--- src/rtl/irq_arbiter.sv ---
// Interrupt controller for the shared CPU interrupt line. Source edges set pending
// flags, and the highest-priority eligible flag is offered to the CPU over a req/ack handshake.
module irq_arbiter #(
  parameter int          NUM_SRC   = 8,
  parameter logic [23:0] BASE_ADDR = 24'h2020
) (
  input  logic               clk,
  input  logic               reset,
  input  logic               clk_ce,
  input  logic               bus_write,
  input  logic [23:0]        bus_address_in,
  input  logic [7:0]         bus_data_in,
  output logic [7:0]         bus_data_out,
  input  logic [NUM_SRC-1:0] irq_src,
  input  logic [1:0]         cpu_level,
  output logic               irq,
  output logic [2:0]         irq_index,
  output logic [1:0]         irq_prio,
  input  logic               irq_ack
);

  typedef enum logic [1:0] {
    ST_IDLE = 2'd0,
    ST_REQ  = 2'd1,
    ST_HOLD = 2'd2
  } state_e;

  state_e               state_q, state_d;
  logic [2*NUM_SRC-1:0] prio_q, prio_d;
  logic [NUM_SRC-1:0]   enable_q, enable_d;
  logic [NUM_SRC-1:0]   pending_q, pending_d;
  logic [NUM_SRC-1:0]   src_prev_q;
  logic                 armed_q;
  logic [2:0]           lat_idx_q, lat_idx_d;
  logic [1:0]           lat_prio_q, lat_prio_d;

  logic                 sel_prio_lo, sel_prio_hi, sel_enable, sel_pending;
  logic [NUM_SRC-1:0]   rise, sw_clr, ack_clr, eligible;
  logic                 win_found;
  logic [2:0]           win_idx;
  logic [1:0]           win_prio;

  assign sel_prio_lo = (bus_address_in == BASE_ADDR);
  assign sel_prio_hi = (bus_address_in == BASE_ADDR + 24'd1);
  assign sel_enable  = (bus_address_in == BASE_ADDR + 24'd2);
  assign sel_pending = (bus_address_in == BASE_ADDR + 24'd3);

  // After reset, the first enabled cycle only records a baseline, so a line that is
  // held high through reset is not seen as an edge.
  assign rise = armed_q ? (irq_src & ~src_prev_q) : '0;

  always_comb begin
    bus_data_out = '0;
    if (sel_prio_lo) bus_data_out = prio_q[7:0];
    if (sel_prio_hi) bus_data_out = prio_q[15:8];
    if (sel_enable)  bus_data_out = enable_q;
    if (sel_pending) bus_data_out = pending_q;
  end

  // NOTE: every variable in a combinational block gets a default first; otherwise a
  // path that does not assign it infers a latch.
  always_comb begin
    prio_d   = prio_q;
    enable_d = enable_q;
    sw_clr   = '0;
    if (bus_write) begin
      if (sel_prio_lo) prio_d[7:0]  = bus_data_in;
      if (sel_prio_hi) prio_d[15:8] = bus_data_in;
      if (sel_enable)  enable_d     = bus_data_in;
      if (sel_pending) sw_clr       = bus_data_in;
    end
  end

  // Scan upward and replace the winner only on a strictly higher priority, so a tie
  // goes to the lowest index.
  always_comb begin
    eligible  = '0;
    win_found = 1'b0;
    win_idx   = '0;
    win_prio  = '0;
    for (int i = 0; i < NUM_SRC; i++) begin
      eligible[i] = pending_q[i] & enable_q[i] & (prio_q[2*i +: 2] != 2'd0)
                    & (prio_q[2*i +: 2] > cpu_level);
      if (eligible[i] && (!win_found || prio_q[2*i +: 2] > win_prio)) begin
        win_found = 1'b1;
        win_idx   = 3'(i);
        win_prio  = prio_q[2*i +: 2];
      end
    end
  end

  always_comb begin
    state_d    = state_q;
    lat_idx_d  = lat_idx_q;
    lat_prio_d = lat_prio_q;
    ack_clr    = '0;
    unique case (state_q)
      ST_IDLE: begin
        if (win_found) begin
          state_d    = ST_REQ;
          lat_idx_d  = win_idx;
          lat_prio_d = win_prio;
        end
      end
      ST_REQ: begin
        if (!eligible[lat_idx_q]) begin
          state_d = ST_IDLE;
        end else if (irq_ack) begin
          ack_clr[lat_idx_q] = 1'b1;
          state_d            = ST_HOLD;
        end
      end
      ST_HOLD: state_d = ST_IDLE;
      default: state_d = ST_IDLE;
    endcase
  end

  // A new edge overrides both kinds of clear in the same cycle.
  assign pending_d = (pending_q & ~(sw_clr | ack_clr)) | rise;

  // NOTE: sequential state uses non-blocking assignments, so every register samples
  // values from before the edge.
  always_ff @(posedge clk) begin
    if (reset) begin
      state_q    <= ST_IDLE;
      prio_q     <= '0;
      enable_q   <= '0;
      pending_q  <= '0;
      src_prev_q <= '0;
      armed_q    <= 1'b0;
      lat_idx_q  <= '0;
      lat_prio_q <= '0;
    end else if (clk_ce) begin
      state_q    <= state_d;
      prio_q     <= prio_d;
      enable_q   <= enable_d;
      pending_q  <= pending_d;
      src_prev_q <= irq_src;
      armed_q    <= 1'b1;
      lat_idx_q  <= lat_idx_d;
      lat_prio_q <= lat_prio_d;
    end
  end

  assign irq       = (state_q == ST_REQ);
  assign irq_index = lat_idx_q;
  assign irq_prio  = lat_prio_q;

endmodule

--- config.mk ---
export PLATFORM = ihp-sg13g2
export DESIGN_NAME = irq_arbiter
export DESIGN_NICKNAME = d
export VERILOG_FILES = /design/src/rtl/irq_arbiter.sv
export SDC_FILE = /design/constraint.sdc
export NUM_CORES = 1
export LEC_CHECK = 0
export ABC_AREA = 1
export ABC_CLOCK_PERIOD_IN_PS = 3800
export BUFFER_PORTS_ARGS = -buffer_cell sg13g2_buf_2
export CORE_MARGIN = 20
export CORE_UTILIZATION = 30
export DETAILED_ROUTE_END_ITERATION = 10
export GPL_ROUTABILITY_DRIVEN = 0
export PLACE_DENSITY = 0.54
export SLEW_MARGIN = 10
export SYNTH_ARGS = -nofsm -noshare
export SYNTH_HDL_FRONTEND = slang
export SYNTH_SLANG_ARGS = --single-unit
--- constraint.sdc ---
create_clock -name clk -period 3.8 [get_ports clk]
set_input_delay 0.57 -clock clk [delete_from_list [all_inputs] [get_ports clk]]
set_output_delay 0.57 -clock clk [all_outputs]
set_load 0.005 [all_outputs]
Word level (Yosys, flattened, before mapping) --
Index checks and enable logic that the tools add are counted.
Operators by class: reduce and logical (&&, ||, !) cells 36, multiplexer cells 41, magnitude comparators 17, bitwise logic cells 30, equal/unequal tests 7
Operator list (number):
- 24-bit by 14-bit equality test with 1-bit output, second input constant | 4
- 8-bit 2-to-1 mux | 10
- 2-bit > comparator | 15
- 1-bit AND | 24
- 2-bit 2-to-1 mux | 11
- 3-bit 2-to-1 mux | 6
- 8-bit AND | 2
- 8-bit inverter | 2
- 8-bit bitwise OR | 2
- 2-bit nonzero test | 8
- 3-bit AND reduction | 5
- 1-bit 2-to-1 mux | 11
- 1-bit logical AND | 8
- 1-bit logical NOT | 7
- 1-bit logical OR | 7
- 3-bit by 4-bit < comparator with 1-bit output, second input constant | 1
- 2-bit one-hot mux with 2 select lines | 1
- 1-bit binary-select mux with 3-bit select | 1
- 1-bit demux with 3-bit select | 1
- 3-bit by 1-bit >= comparator with 1-bit output, second input constant | 1
- 3-bit inequality test, second input constant | 1
- 2-bit by 1-bit equality test with 1-bit output, second input constant | 1
- 2-bit logical NOT | 1
- 2-bit inequality test, second input constant | 1
Storage, ports and cells: input port bits 47, flip-flop bits (word level) 48

Longest topological paths before layout --
Gate-level depths: netlist (run 1).
depth in word-level cells 34, gate-level depth with buffers 47

Least setup slack after synthesis (run 1) --
No wires, ideal clock.
kind input -> register, start input port cpu_level[0], end register lat_prio_q[1] (netlist: irq_prio[1]), setup slack 0.673 ns, required time 3.674 ns, stages 47, arrival time 3.001 ns, cell sequence inv_4 > nand2_2 > nand2_2 > nand2_2 > nor2b_2 > nor2b_2 > nand2_1 > nand2_2 > nand2_2 > nand2_2 > nand2_2 > nand3_1 > nand2_2 > nand2_2 > nand2_2 > nand2_2 > nor2b_1 > nand2_1 > [11 not listed] > nand2_1 > nand2_2 > nand2_2 > nand2_1 > nand2_2 > nor2b_1 > nand2_1 > nand2_2 > nand2_2 > nand2_2 > nand2_2 > nor2b_2 > nand2_2 > nand2_2 > nand2_2 > nand2_1 > nand3_1 > a21oi_1
On the way: cells in the longest elaborated chain, start to end 32, elaborated cells on any way between the ends 61
Ends and longest elaborated chain:
- start: declaration | RTL line 15 | input logic [1:0] cpu_level,
- 2-bit > comparator | RTL line 83 | & (prio_q[2*i +: 2] > cpu_level);
- 1-bit AND | RTL line 83
- 2-bit 2-to-1 mux / 1-bit 2-to-1 mux (equally long branches) | RTL line 84 | if (eligible[i] && (!win_found || prio_q[2*i +: 2] > win_prio)) begin
- 2-bit > comparator / 1-bit logical NOT (equally long branches) | RTL line 84
- 1-bit logical OR | RTL line 84
- 1-bit logical AND | RTL line 84
- 2-bit 2-to-1 mux / 1-bit 2-to-1 mux (equally long branches) | RTL line 84
- 2-bit > comparator / 1-bit logical NOT (equally long branches) | RTL line 84
- [16 not listed]
- 1-bit logical OR | RTL line 84
- 1-bit logical AND | RTL line 84
- 2-bit 2-to-1 mux / 1-bit 2-to-1 mux (equally long branches) | RTL line 84
- 2-bit > comparator / 1-bit logical NOT (equally long branches) | RTL line 84
- 1-bit logical OR | RTL line 84
- 1-bit logical AND | RTL line 84
- 1-bit 2-to-1 mux | RTL line 84
- 3-bit AND reduction (no line)
- end signal: assignment | RTL line 141 | lat_prio_q <= lat_prio_d;
- end: declaration | RTL line 35 | logic [1:0] lat_prio_q, lat_prio_d;
Several ways; a longest one is shown, not always the timed one. A chain may end at the register's enable or synchronous reset.

Worst setup path after layout (run 1) --
start input port cpu_level[1], end register lat_prio_q[0] (netlist: irq_prio[0])
The elaborated chain is that of the path after synthesis.

==> key figures, run 1 <==
Run status
  • Outcome: complete, no violations

Yosys
  • Post-synthesis mux area share: 0
  • Seq/Total Area, Yosys: 0.4048
  • XOR/XNOR Fraction of Synth Area: 0
  • Area leader, netlist: dfrbpq_1
  • Simple-gate share of the synthesized area: 0.3274
  • Seq cells post-synth: 48
  • Most common cell in the synthesized netlist: nand2_1
  • Ys flop type: dfrbpq_1
  • Cells after Synth: 442
  • Main combinational cell family by area after synthesis: simple AND/OR/NAND/NOR gates
  • Synth unique cells: 27
  • Syn Area/Cell: 13.14 sq um
  • Post-synthesis compound-gate area fraction: 0.2025
  • Mapped Area: approximately 0.0058 sq mm
  • Post-synth top area share: 0.4048
  • Synth top cells by count: 72 x nand2_1, 62 x a21oi_1, 48 x dfrbpq_1
  • Synth Warn #: 1
  • Ranking of synthesized cells by area: dfrbpq_1 40%, a21oi_1 9.7%, nand2_1 9.0%

Clock network
  • CTS root buffer: buf_8
  • Max Buffers Root-to-Sink: 2
  • Worst-skew pair later-pin latency: between 0.15 and 0.2 ns
  • CTS tree: done
  • Worst-path clk slew: ~0.030 ns
  • CTS sink cnt: between 40 and 50
  • Num CTS Buffers: 9
  • H-tree depth: 3

STA
  • Setup Skew: roughly 0.0015 ns
  • Final Hold Fails: 0
  • RSZ-0062 raised after global routing: false
  • Setup TNS: 0 ns
  • Pins over their fanout limit: 0
  • # setup viols final: 0
  • Worst rel slew slack: 0.8395
  • Fin worst setup slack: about 0.35 ns
  • Hold Slack: between 0.3 and 0.4 ns
  • Worst-margin pin slew: a little over 0.4 ns
  • Fmax: 290.1 MHz
  • Min Tclk post-route: between 3 and 4 ns
  • Slew Viols, Final: 0
  • Post-route clock period utilization: 0.9070

Power
  • Combinational share of power: 0.065
  • P per Cell Area: 154.0 mW/mm^2
  • Psw: approximately 180 uW
  • Switching share of power: 0.1625
  • Clock power frac: 0.278
  • Static leakage: around 760 nW
  • Sequential power share: 0.658
  • Power, Total: 1.078 mW
  • Max IR drop VDD: roughly 0.0028 V
  • Design internal power: roughly 900 uW

Layout
  • Share of cells above drive strength 1: 0.2130
  • Number of diodes: 0
  • Filler cell count in the final layout: approximately 1300
  • Design Area, Final: approximately 0.0070 sq mm
  • Area added between synthesis and finish: 20.46%
  • Layout Nets: approximately 620

Placement
  • Dpl ws: between 0.08 and 0.09 ns
  • Dpl cell area: 0.006746 sq mm
  • Buffers on Ports: 60
  • Post-DP HPWL: ~12000 um

Drt
  • Wire per inst: roughly 25 um
  • First drt pass iteration count: 4
  • Post-Route WL: between 10000 and 15000 um
  • First-iteration detailed-routing DRC count: slightly below 200
  • DR vias: approximately 3300
  • Antenna Violating Nets Remaining: 0
  • DRC: 0
  • Via density per instance: slightly below 6

Flow run
  • Max Cap Violations: 0

Die
  • Chip height: around 180 um
  • IO Pins: 61
  • Core Box Area: ~0.019 sq mm
  • Row Count: 36
  • DIE AREA: ~0.032 sq mm
  • Die extent in x: ~180 um
  • Starting density of the core: 0.3078
  • Tap Cells: 0

GRT
  • Pin count of the biggest net entering global routing: 9
  • GRT Total Usage: 0.06093
  • Total grt overflow: 0
  • First-pass GRT wire length: 21900 um
  • Initial antenna violation count: 0
  • Vias in the first global route: 3418

Setup path
  • Setup CP Type: in2reg
  • Worst-path fanout max: 7
  • Crit path buf inv count: 4
  • Slowest cell on crit path: nor3_2
  • Crit. End Element: register
  • Critical Path Source Type: input pin
  • Cell family with most CP delay: simple AND/OR/NAND/NOR gates
  • Crit-path max cell delay: 0.16 ns
  • Most used cell, CP: nand2_2
  • Arrival time at the worst endpoint: approximately 3.5 ns
  • Critical path required time: 3.85 ns

Worst hold path
  • Hold crit path type: reg2reg
==> layout by cell type (no fill, tap or decap), types with 3 or more instances in the layout <==
master and n:
nand2_1 71, buf_2 62, a21oi_1 60, dfrbpq_1 48
tiehi 48, inv_1 47, nand2_2 34, o21ai_1 29
a22oi_1 27, nand3_1 26, nor2_1 22, nor3_1 20
buf_1 20, buf_8 9, nor2b_1 8, nand4_1 8
nor3_2 5, a221oi_1 4, nor2b_2 4, nor4_1 3
==> logic make-up after synthesis <==
kind of cell | after synthesis
simple gates | 210
buf+inv | 61
other cells | 1
flops | 48
compound gates | 122
==> registers in the layout (all words and copies together) (netlist names) <==
register and flops:
armed_q 1, prio_q 16, state_q 2, enable_q 8
pending_q 8, irq_prio 2, irq_index 3, src_prev_q 8
==> area by class of cell <==
cell class                      count  area [sq um]  share of cell area
Multi-Input combinational cell    332          3094              0.4421
Sequential cell                    48          2351              0.3360
Clock buffer                        9         212.3             0.03033
Timing Repair Buffer               82         707.6              0.1011
Tie cell                           48         348.4             0.04978
Inverter                           49         284.9             0.04071
==> worst register-to-register path: cells and delay by family (launching register included) <==
kind | cells | stage delay [ns]
flops | 1 | 0.27
compound gates | 1 | 0.08
simple gates | 43 | 2.78
==> layer usage <==
layer | up-vias | global-route usage | wire length, um
Metal1 | 1771 | - | -
Metal2 | 1474 | 0.1439 | 7097
Metal3 | 69 | 0.1040 | 6559
Metal4 | 0 | 0 | 422
Metal5 | - | 0 | 0
==> metrics by stage <==
step,utilization,std cells
floorplan,-,489
global placement,0.3574,556
detailed placement,0.3574,556
CTS,0.3686,565
global route,0.3707,568
finish,0.3707,568
==> final timing paths <==
path | startpoint | endpoint | slack (ns) | cells after the start
setup / recovery | cpu_level[1] | irq_prio[0]$_SDFFE_PP0P_ | 0.35 | 42
hold / removal | irq_prio[1]$_SDFFE_PP0P_ | irq_prio[1]$_SDFFE_PP0P_ | 0.30 | 2
setup reg to reg | prio_q[1]$_SDFFE_PP0P_ | irq_prio[0]$_SDFFE_PP0P_ | 0.57 | 44
hold reg to reg | irq_prio[1]$_SDFFE_PP0P_ | irq_prio[1]$_SDFFE_PP0P_ | 0.30 | 2
==> power groups by stage <==
stage | combinational, mW | clock, mW | sequential (mW)
final | 0.0695 | 0.299 | 0.709
after global routing | 0.0786 | 0.328 | 0.709
after CTS | 0.0694 | 0.309 | 0.709
after detailed placement | 0.0692 | 0 | 0.715
after global placement | 0.0685 | 0 | 0.715
after floorplan | 0.0370 | 0 | 0.712
==> what timing repair did <==
item,CTS,global route
endpoints found under the setup margin,0,5
resized for setup,0,4
hold buffers,0,0
endpoints found under the hold margin,0,0
setup buffers,0,3
No activity file was read; power rests on OpenSTA's default activity.
==> run 2: changes to the inputs <==
--- a/config.mk
+++ b/config.mk
@@ -8,6 +8,7 @@
 export ABC_AREA = 1
 export ABC_CLOCK_PERIOD_IN_PS = 3800
 export BUFFER_PORTS_ARGS = -buffer_cell sg13g2_buf_2
+export CORE_ASPECT_RATIO = 1.4
 export CORE_MARGIN = 20
 export CORE_UTILIZATION = 30
 export DETAILED_ROUTE_END_ITERATION = 10
==> run 2 against run 1 <==
Compared with the run above: cell count grew 1.4%; combinational power is 1% higher; count of clock-buffer cells in the layout unchanged.
==> key figures, run 2 (same netlist as run 1, synthesis figures left out) <==
Setup path
  • Critical Path Source Type: input pin
  • Setup CP Type: in2reg
  • Worst-path fanout max: 7 (unchanged)
  • Slowest cell on crit path: nor3_2
  • Critical path required time: 3.84 ns (about the same)
  • Crit-path max cell delay: 0.17 ns (about the same)
  • Arrival time at the worst endpoint: 3.54 ns (+0.04 ns)
  • Cell family with most CP delay: simple AND/OR/NAND/NOR gates
  • FF-to-FF setup slack: 0.52 ns (-0.05 ns)
  • Crit. End Element: register
  • Most used cell, CP: nand2_2
  • Crit path buf inv count: 8 (+4)

Layout
  • Most flops, register: prio_q
  • Most frequent cells in the layout: 70 x nand2_1, 61 x a21oi_1, 61 x buf_2, 48 x dfrbpq_1, 48 x tiehi
  • Filler cell count in the final layout: 1292 (+2.3%)
  • Share of cells above drive strength 1: 0.2083 (-0.004695)
  • Area added between synthesis and finish: 21.39%
  • Layout Nets: 625 (+1.3%)
  • Final core occ: 0.3793 (+0.008571)
  • Number of diodes: 0 (unchanged)
  • Max reg flops: 16 (unchanged)
  • Post-Layout Cell Count: 576 (+1.4%)
  • Commonest non-fill, non-tap cell in the layout: nand2_1
  • Design Area, Final: 0.007053 sq mm (+0.78%)

Clock network
  • Num CTS Buffers: 9 (unchanged)
  • Max Buffers Root-to-Sink: 2 (unchanged)
  • CTS root buffer: buf_8
  • CTS tree: done
  • H-tree depth: 3 (unchanged)
  • Hold_buf cts: 0 (unchanged)
  • Worst-skew pair later-pin latency: 0.18 ns (about the same)
  • Worst-path clk slew: 0.03 ns (about the same)
  • CTS sink cnt: 48 (unchanged)

Run status
  • Outcome: complete, no violations

Placement
  • # placed instances: 558 (+0.36%)
  • Post-DP HPWL: 11910 um (+0.82%)
  • Buffers on Ports: 60 (unchanged)
  • Dpl cell area: 0.006760 sq mm (+0.22%)

Drt
  • Via density per instance: 5.906 (+1.2%)
  • Wire per inst: 24.77 um (about the same)
  • First-iteration detailed-routing DRC count: 219 (+10%)
  • Post-Route WL: 14270 um (+1.3%)
  • DRC: 0 (unchanged)
  • First drt pass iteration count: 4 (unchanged)
  • DR vias: 3402 (+2.7%)
  • Antenna Violating Nets Remaining: 0 (unchanged)

STA
  • Setup TNS: 0 ns (unchanged)
  • Slew Viols, Final: 0 (unchanged)
  • Fmax: 285.8 MHz (-1.5%)
  • Worst-margin pin slew: 0.4272 ns (+0.02487 ns)
  • Worst rel slew slack: 0.8296 (-0.009919)
  • Setup Skew: 0.003586 ns (+0.002061 ns)
  • Pins over their fanout limit: 0 (unchanged)
  • Min Tclk post-route: 3.499 ns (+0.05253 ns)
  • Final Hold Fails: 0 (unchanged)
  • RSZ-0062 raised after global routing: false
  • Post-route clock period utilization: 0.9208 (+0.01382)
  • # setup viols final: 0 (unchanged)
  • Hold Slack: 0.3016 ns (+0.001351 ns)

Die
  • Die extent in x: 157.6 um (-12%)
  • Chip height: 204.7 um (+14%)
  • Starting density of the core: 0.3125 (+0.004685)
  • DIE AREA: 0.03226 sq mm (+0.49%)
  • Core Box Area: 0.01859 sq mm (-1.5%)
  • Tap Cells: 0 (unchanged)
  • Row Count: 42 (+17%)
  • IO Pins: 61 (unchanged)

Power
  • Static leakage: 729.2 nW (-3.9%)
  • Max IR drop VDD: 0.004250 V (+51%)
  • P per Cell Area: 153.5 mW/mm^2 (-0.35%)

GRT
  • Pin count of the biggest net entering global routing: 9 (unchanged)
  • Vias in the first global route: 3341 (-2.3%)
  • First-pass GRT wire length: 22030 um (+0.59%)
  • Total grt overflow: 0 (unchanged)
  • GRT Total Usage: 0.06122 (+0.0002882)
  • Initial antenna violation count: 0 (unchanged)

Flow run
  • Max Cap Violations: 0 (unchanged)

Worst hold path
  • Hold crit path type: reg2reg
[run 2: cell types whose count changed in the layout (fill, tap and decap cells not counted)]
cell     previous run  this run
buf_2              62        61
a21oi_2             2         1
nand2_2            34        35
nand2_1            71        70
buf_1              20        29
a21oi_1            60        61
[run 2: timing repair]
action / in CTS / in global routing
setup buffers: 0 / 9
gates resized for setup: 0 / 4
setup endpoints to repair: 0 / 5
endpoints found under the hold margin: 0 / 0
[run 2: layer usage]
metal	wire (um)	part of all wire	GRT usage	up-vias
Metal1	-	-	-	1784
Metal2	8378	0.59	0.1675	1547
Metal5	0	0	0	-
Metal4	388	0.027	0	0
Metal3	5503	0.39	0.08564	71
[run 2: area by class of cell]
class                   count  area, sq um  share of cell area
flip-flops and latches     48         2351              0.3334
repair buffers             90        763.9              0.1083
clock buffers               9        212.3             0.03010
inverters                  49        284.9             0.04039
tie cells                  48        348.4             0.04940
multi-input cells         332         3092              0.4384
[run 2: report_power, final]
group          switching [mW]  internal (mW)
sequential            0.00754          0.700
clock                   0.129          0.174
combinational          0.0430         0.0275
[run 2: worst paths after layout]
path / start / end / cells past startpoint
worst max-delay path: cpu_level[1] / irq_prio[0]$_SDFFE_PP0P_ / 42
worst min-delay path: src_prev_q[3]$_SDFFE_PP0P_ / src_prev_q[3]$_SDFFE_PP0P_ / 2
worst max register to register: prio_q[1]$_SDFFE_PP0P_ / irq_prio[0]$_SDFFE_PP0P_ / 46
worst min register to register: src_prev_q[3]$_SDFFE_PP0P_ / src_prev_q[3]$_SDFFE_PP0P_ / 2
[run 2: tightest hold or removal path, cell delays in order (launching register included)]
cell      delay [ns]
dfrbpq_1        0.17
nand2_1         0.04
a21oi_1         0.05
[run 2: stage by stage]
step	worst slack, ns	total power [mW]
5_1_grt	0.006148	1.115
6_report	0.3009	1.082
3_5_place_dp	0.04644	0.7851
3_3_place_gp	0.2545	0.7844
2_1_floorplan	0.6725	0.7489
4_1_cts	0.2229	1.089
==> run 3: changes to the inputs <==
--- a/config.mk
+++ b/config.mk
@@ -7,13 +7,14 @@
 export LEC_CHECK = 0
 export ABC_AREA = 1
 export ABC_CLOCK_PERIOD_IN_PS = 3800
-export BUFFER_PORTS_ARGS = -buffer_cell sg13g2_buf_2
+export BUFFER_PORTS_ARGS = -buffer_cell sg13g2_buf_4
 export CORE_ASPECT_RATIO = 1.4
 export CORE_MARGIN = 20
-export CORE_UTILIZATION = 30
+export CORE_UTILIZATION = 55
 export DETAILED_ROUTE_END_ITERATION = 10
 export GPL_ROUTABILITY_DRIVEN = 0
-export PLACE_DENSITY = 0.54
+export PLACE_DENSITY = 0.85
+export REMOVE_ABC_BUFFERS = 1
 export SLEW_MARGIN = 10
 export SYNTH_ARGS = -nofsm -noshare
 export SYNTH_HDL_FRONTEND = slang
==> run 3 against run 2 <==
Compared with the run above: combinational power grew 17%; routed wire length shrank 9.1%; flip-flop and latch count is the same; total power shrank 9.5%; first-iteration DRC count grew 1.4%; critical path depth shrank 2; maximum frequency grew 0.88%; sequential power is essentially flat; clock skew grew 0.0044 ns; worst setup slack gained 0.031 ns; critical endpoint is now irq_prio[1]$_SDFFE_PP0P_; largest cell class unchanged.
==> key figures, run 3 (same netlist as run 1, synthesis figures left out) <==
Setup path
  • Crit. End Element: register
  • Setup CP Type: in2reg
  • Critical Path Source Type: input pin
  • Most used cell, CP: nand2_2
  • Critical path required time: 3.90 ns (+0.06 ns)
  • Worst-path fanout max: 7 (unchanged)
  • Arrival time at the worst endpoint: 3.57 ns (+0.03 ns)
  • Slowest cell on crit path: nor3_2
  • Crit-path max cell delay: 0.18 ns (about the same)

GRT
  • Pin count of the biggest net entering global routing: 9 (unchanged)
  • Vias in the first global route: 3299 (-1.3%)
  • First-pass GRT wire length: 20870 um (-5.3%)
  • Total grt overflow: 0 (unchanged)
  • Initial antenna violation count: 0 (unchanged)
  • GRT Total Usage: 0.09096 (+0.02975)

Clock network
  • Worst-path clk slew: 0.04 ns (about the same)
  • Num CTS Buffers: 9 (unchanged)
  • Max Buffers Root-to-Sink: 2 (unchanged)
  • Hold_buf cts: 0 (unchanged)
  • CTS sink cnt: 48 (unchanged)
  • Post_cts resized: 0 (unchanged)
  • Setup bufs post-CTS: 0 (unchanged)
  • Worst-skew pair later-pin latency: 0.23 ns (+0.05 ns)
  • H-tree depth: 3 (unchanged)
  • CTS root buffer: buf_4
  • CTS tree: done

Power
  • P per Cell Area: 135.4 mW/mm^2 (-12%)
  • Sequential power share: 0.721 (+0.067)
  • Power, Total: 978.9 uW (-9.5%)
  • Switching share of power: 0.1581 (-0.007648)
  • Clock power frac: 0.195 (-0.086)
  • Static leakage: 209.7 nW (-71%)
  • Design internal power: 823.9 uW (-8.7%)
  • Psw: 154.8 uW (-14%)
  • Combinational share of power: 0.084 (+0.019)
  • Max IR drop VDD: 0.001692 V (-60%)

STA
  • RSZ-0062 raised after global routing: false
  • Min Tclk post-route: 3.469 ns (-0.03057 ns)
  • Worst-margin pin slew: 0.3692 ns (-0.05799 ns)
  • Fin worst setup slack: 0.3315 ns (+0.03057 ns)
  • Pins over their fanout limit: 0 (unchanged)
  • Final Hold Fails: 0 (unchanged)
  • Post-route clock period utilization: 0.9128 (-0.008046)
  • Setup Skew: 0.007999 ns (+0.004413 ns)
  • # setup viols final: 0 (unchanged)
  • Worst rel slew slack: 0.8527 (+0.02313)
  • Setup TNS: 0 ns (unchanged)
  • Fmax: 288.3 MHz (+0.88%)
  • Slew Viols, Final: 0 (unchanged)

Layout
  • Filler cell count in the final layout: 529 (-59%)
  • Max reg flops: 16 (unchanged)
  • Number of diodes: 0 (unchanged)
  • Commonest non-fill, non-tap cell in the layout: nand2_1
  • Layout Nets: 618 (-1.1%)
  • Area added between synthesis and finish: 24.48%
  • Most frequent cells in the layout: 72 x nand2_1, 69 x buf_4, 62 x a21oi_1, 48 x dfrbpq_1, 48 x tiehi
  • Most flops, register: prio_q
  • Share of cells above drive strength 1: 0.2039 (-0.004467)
  • Final core occ: 0.7143 (+0.3350)
  • Post-Layout Cell Count: 569 (-1.2%)

Placement
  • Dpl ws: 0.1343 ns (+0.08782 ns)
  • Post-DP HPWL: 10960 um (-8.0%)
  • Buffers on Ports: 60 (unchanged)
  • # placed instances: 558 (unchanged)

Die
  • DIE AREA: 0.02050 sq mm (-36%)
  • Core Box Area: 0.01012 sq mm (-46%)
  • Die extent in x: 126.9 um (-20%)
  • Starting density of the core: 0.5738 (+0.2614)
  • Tap Cells: 0 (unchanged)
  • IO Pins: 61 (unchanged)
  • Row Count: 31 (-26%)
  • Chip height: 161.6 um (-21%)

Drt
  • Wire per inst: 22.81 um (-7.9%)
  • Metal3 WL post-DR: 4609 um (-16%)
  • DRC: 0 (unchanged)
  • First-iteration detailed-routing DRC count: 222 (+1.4%)
  • WL Metal4: 979 um (+150%)
  • First drt pass iteration count: 4 (unchanged)
  • Via density per instance: 6.009 (+1.7%)
  • Post-Route WL: 12980 um (-9.1%)
  • Antenna Violating Nets Remaining: 0 (unchanged)
  • DR vias: 3419 (+0.50%)
  • Wl on Metal2: 7357 um (-12%)

Flow run
  • Max Cap Violations: 0 (unchanged)

Worst hold path
  • Hold crit path type: reg2reg

Run status
  • Outcome: complete, no violations
-- run 3: cell count changes in the layout (fill, tap and decap cells not counted), sizes merged --
cell | previous run | this run
buf | 99 | 92
-- run 3: stage by stage --
stage          hold slack (ns)  area (sq um)
6_report                0.3056          7232
5_1_grt                 0.3179          7232
4_1_cts                 0.3056          7218
3_5_place_dp            0.2924          7087
3_3_place_gp            0.2892          7087
2_1_floorplan           0.2728          6064
-- run 3: final cells by class --
type / instances / area [sq um] / area share
Clock buffer: 9 / 130.6 / 0.01806
Multi-Input combinational cell: 332 / 3079 / 0.4257
Timing Repair Buffer: 83 / 1038 / 0.1435
Sequential cell: 48 / 2351 / 0.3251
Tie cell: 48 / 348.4 / 0.04817
Inverter: 49 / 284.9 / 0.03939
-- run 3: layer usage --
metal | GRT usage | share of wire
Metal2 | 0.2590 | 0.57
Metal3 | 0.1183 | 0.36
Metal4 | 0.003880 | 0.075
Metal5 | 0 | 0.0025
-- run 3: path summary, 6_finish.rpt --
check	end	cells past startpoint	from	slack, ns
min	src_prev_q[5]$_SDFFE_PP0P_	2	src_prev_q[5]$_SDFFE_PP0P_	0.31
max reg2reg	irq_prio[1]$_SDFFE_PP0P_	44	prio_q[1]$_SDFFE_PP0P_	0.53
min reg2reg	src_prev_q[5]$_SDFFE_PP0P_	2	src_prev_q[5]$_SDFFE_PP0P_	0.31
max	irq_prio[1]$_SDFFE_PP0P_	40	cpu_level[1]	0.33
-- run 3: power by group through the flow --
stage	Combinational, mW	Sequential (mW)	Clock [mW]
2_1_floorplan	0.0334	0.712	0
3_3_place_gp	0.0789	0.714	0
3_5_place_dp	0.0811	0.715	0
4_1_cts	0.0813	0.705	0.200
5_1_grt	0.0912	0.705	0.219
6_report	0.0822	0.706	0.191
-- run 3: critical path: cells and delay by family --
family	cells	cell delay, ns
simple gates	31	2.16
compound gates	6	0.61
buf+inv	3	0.21
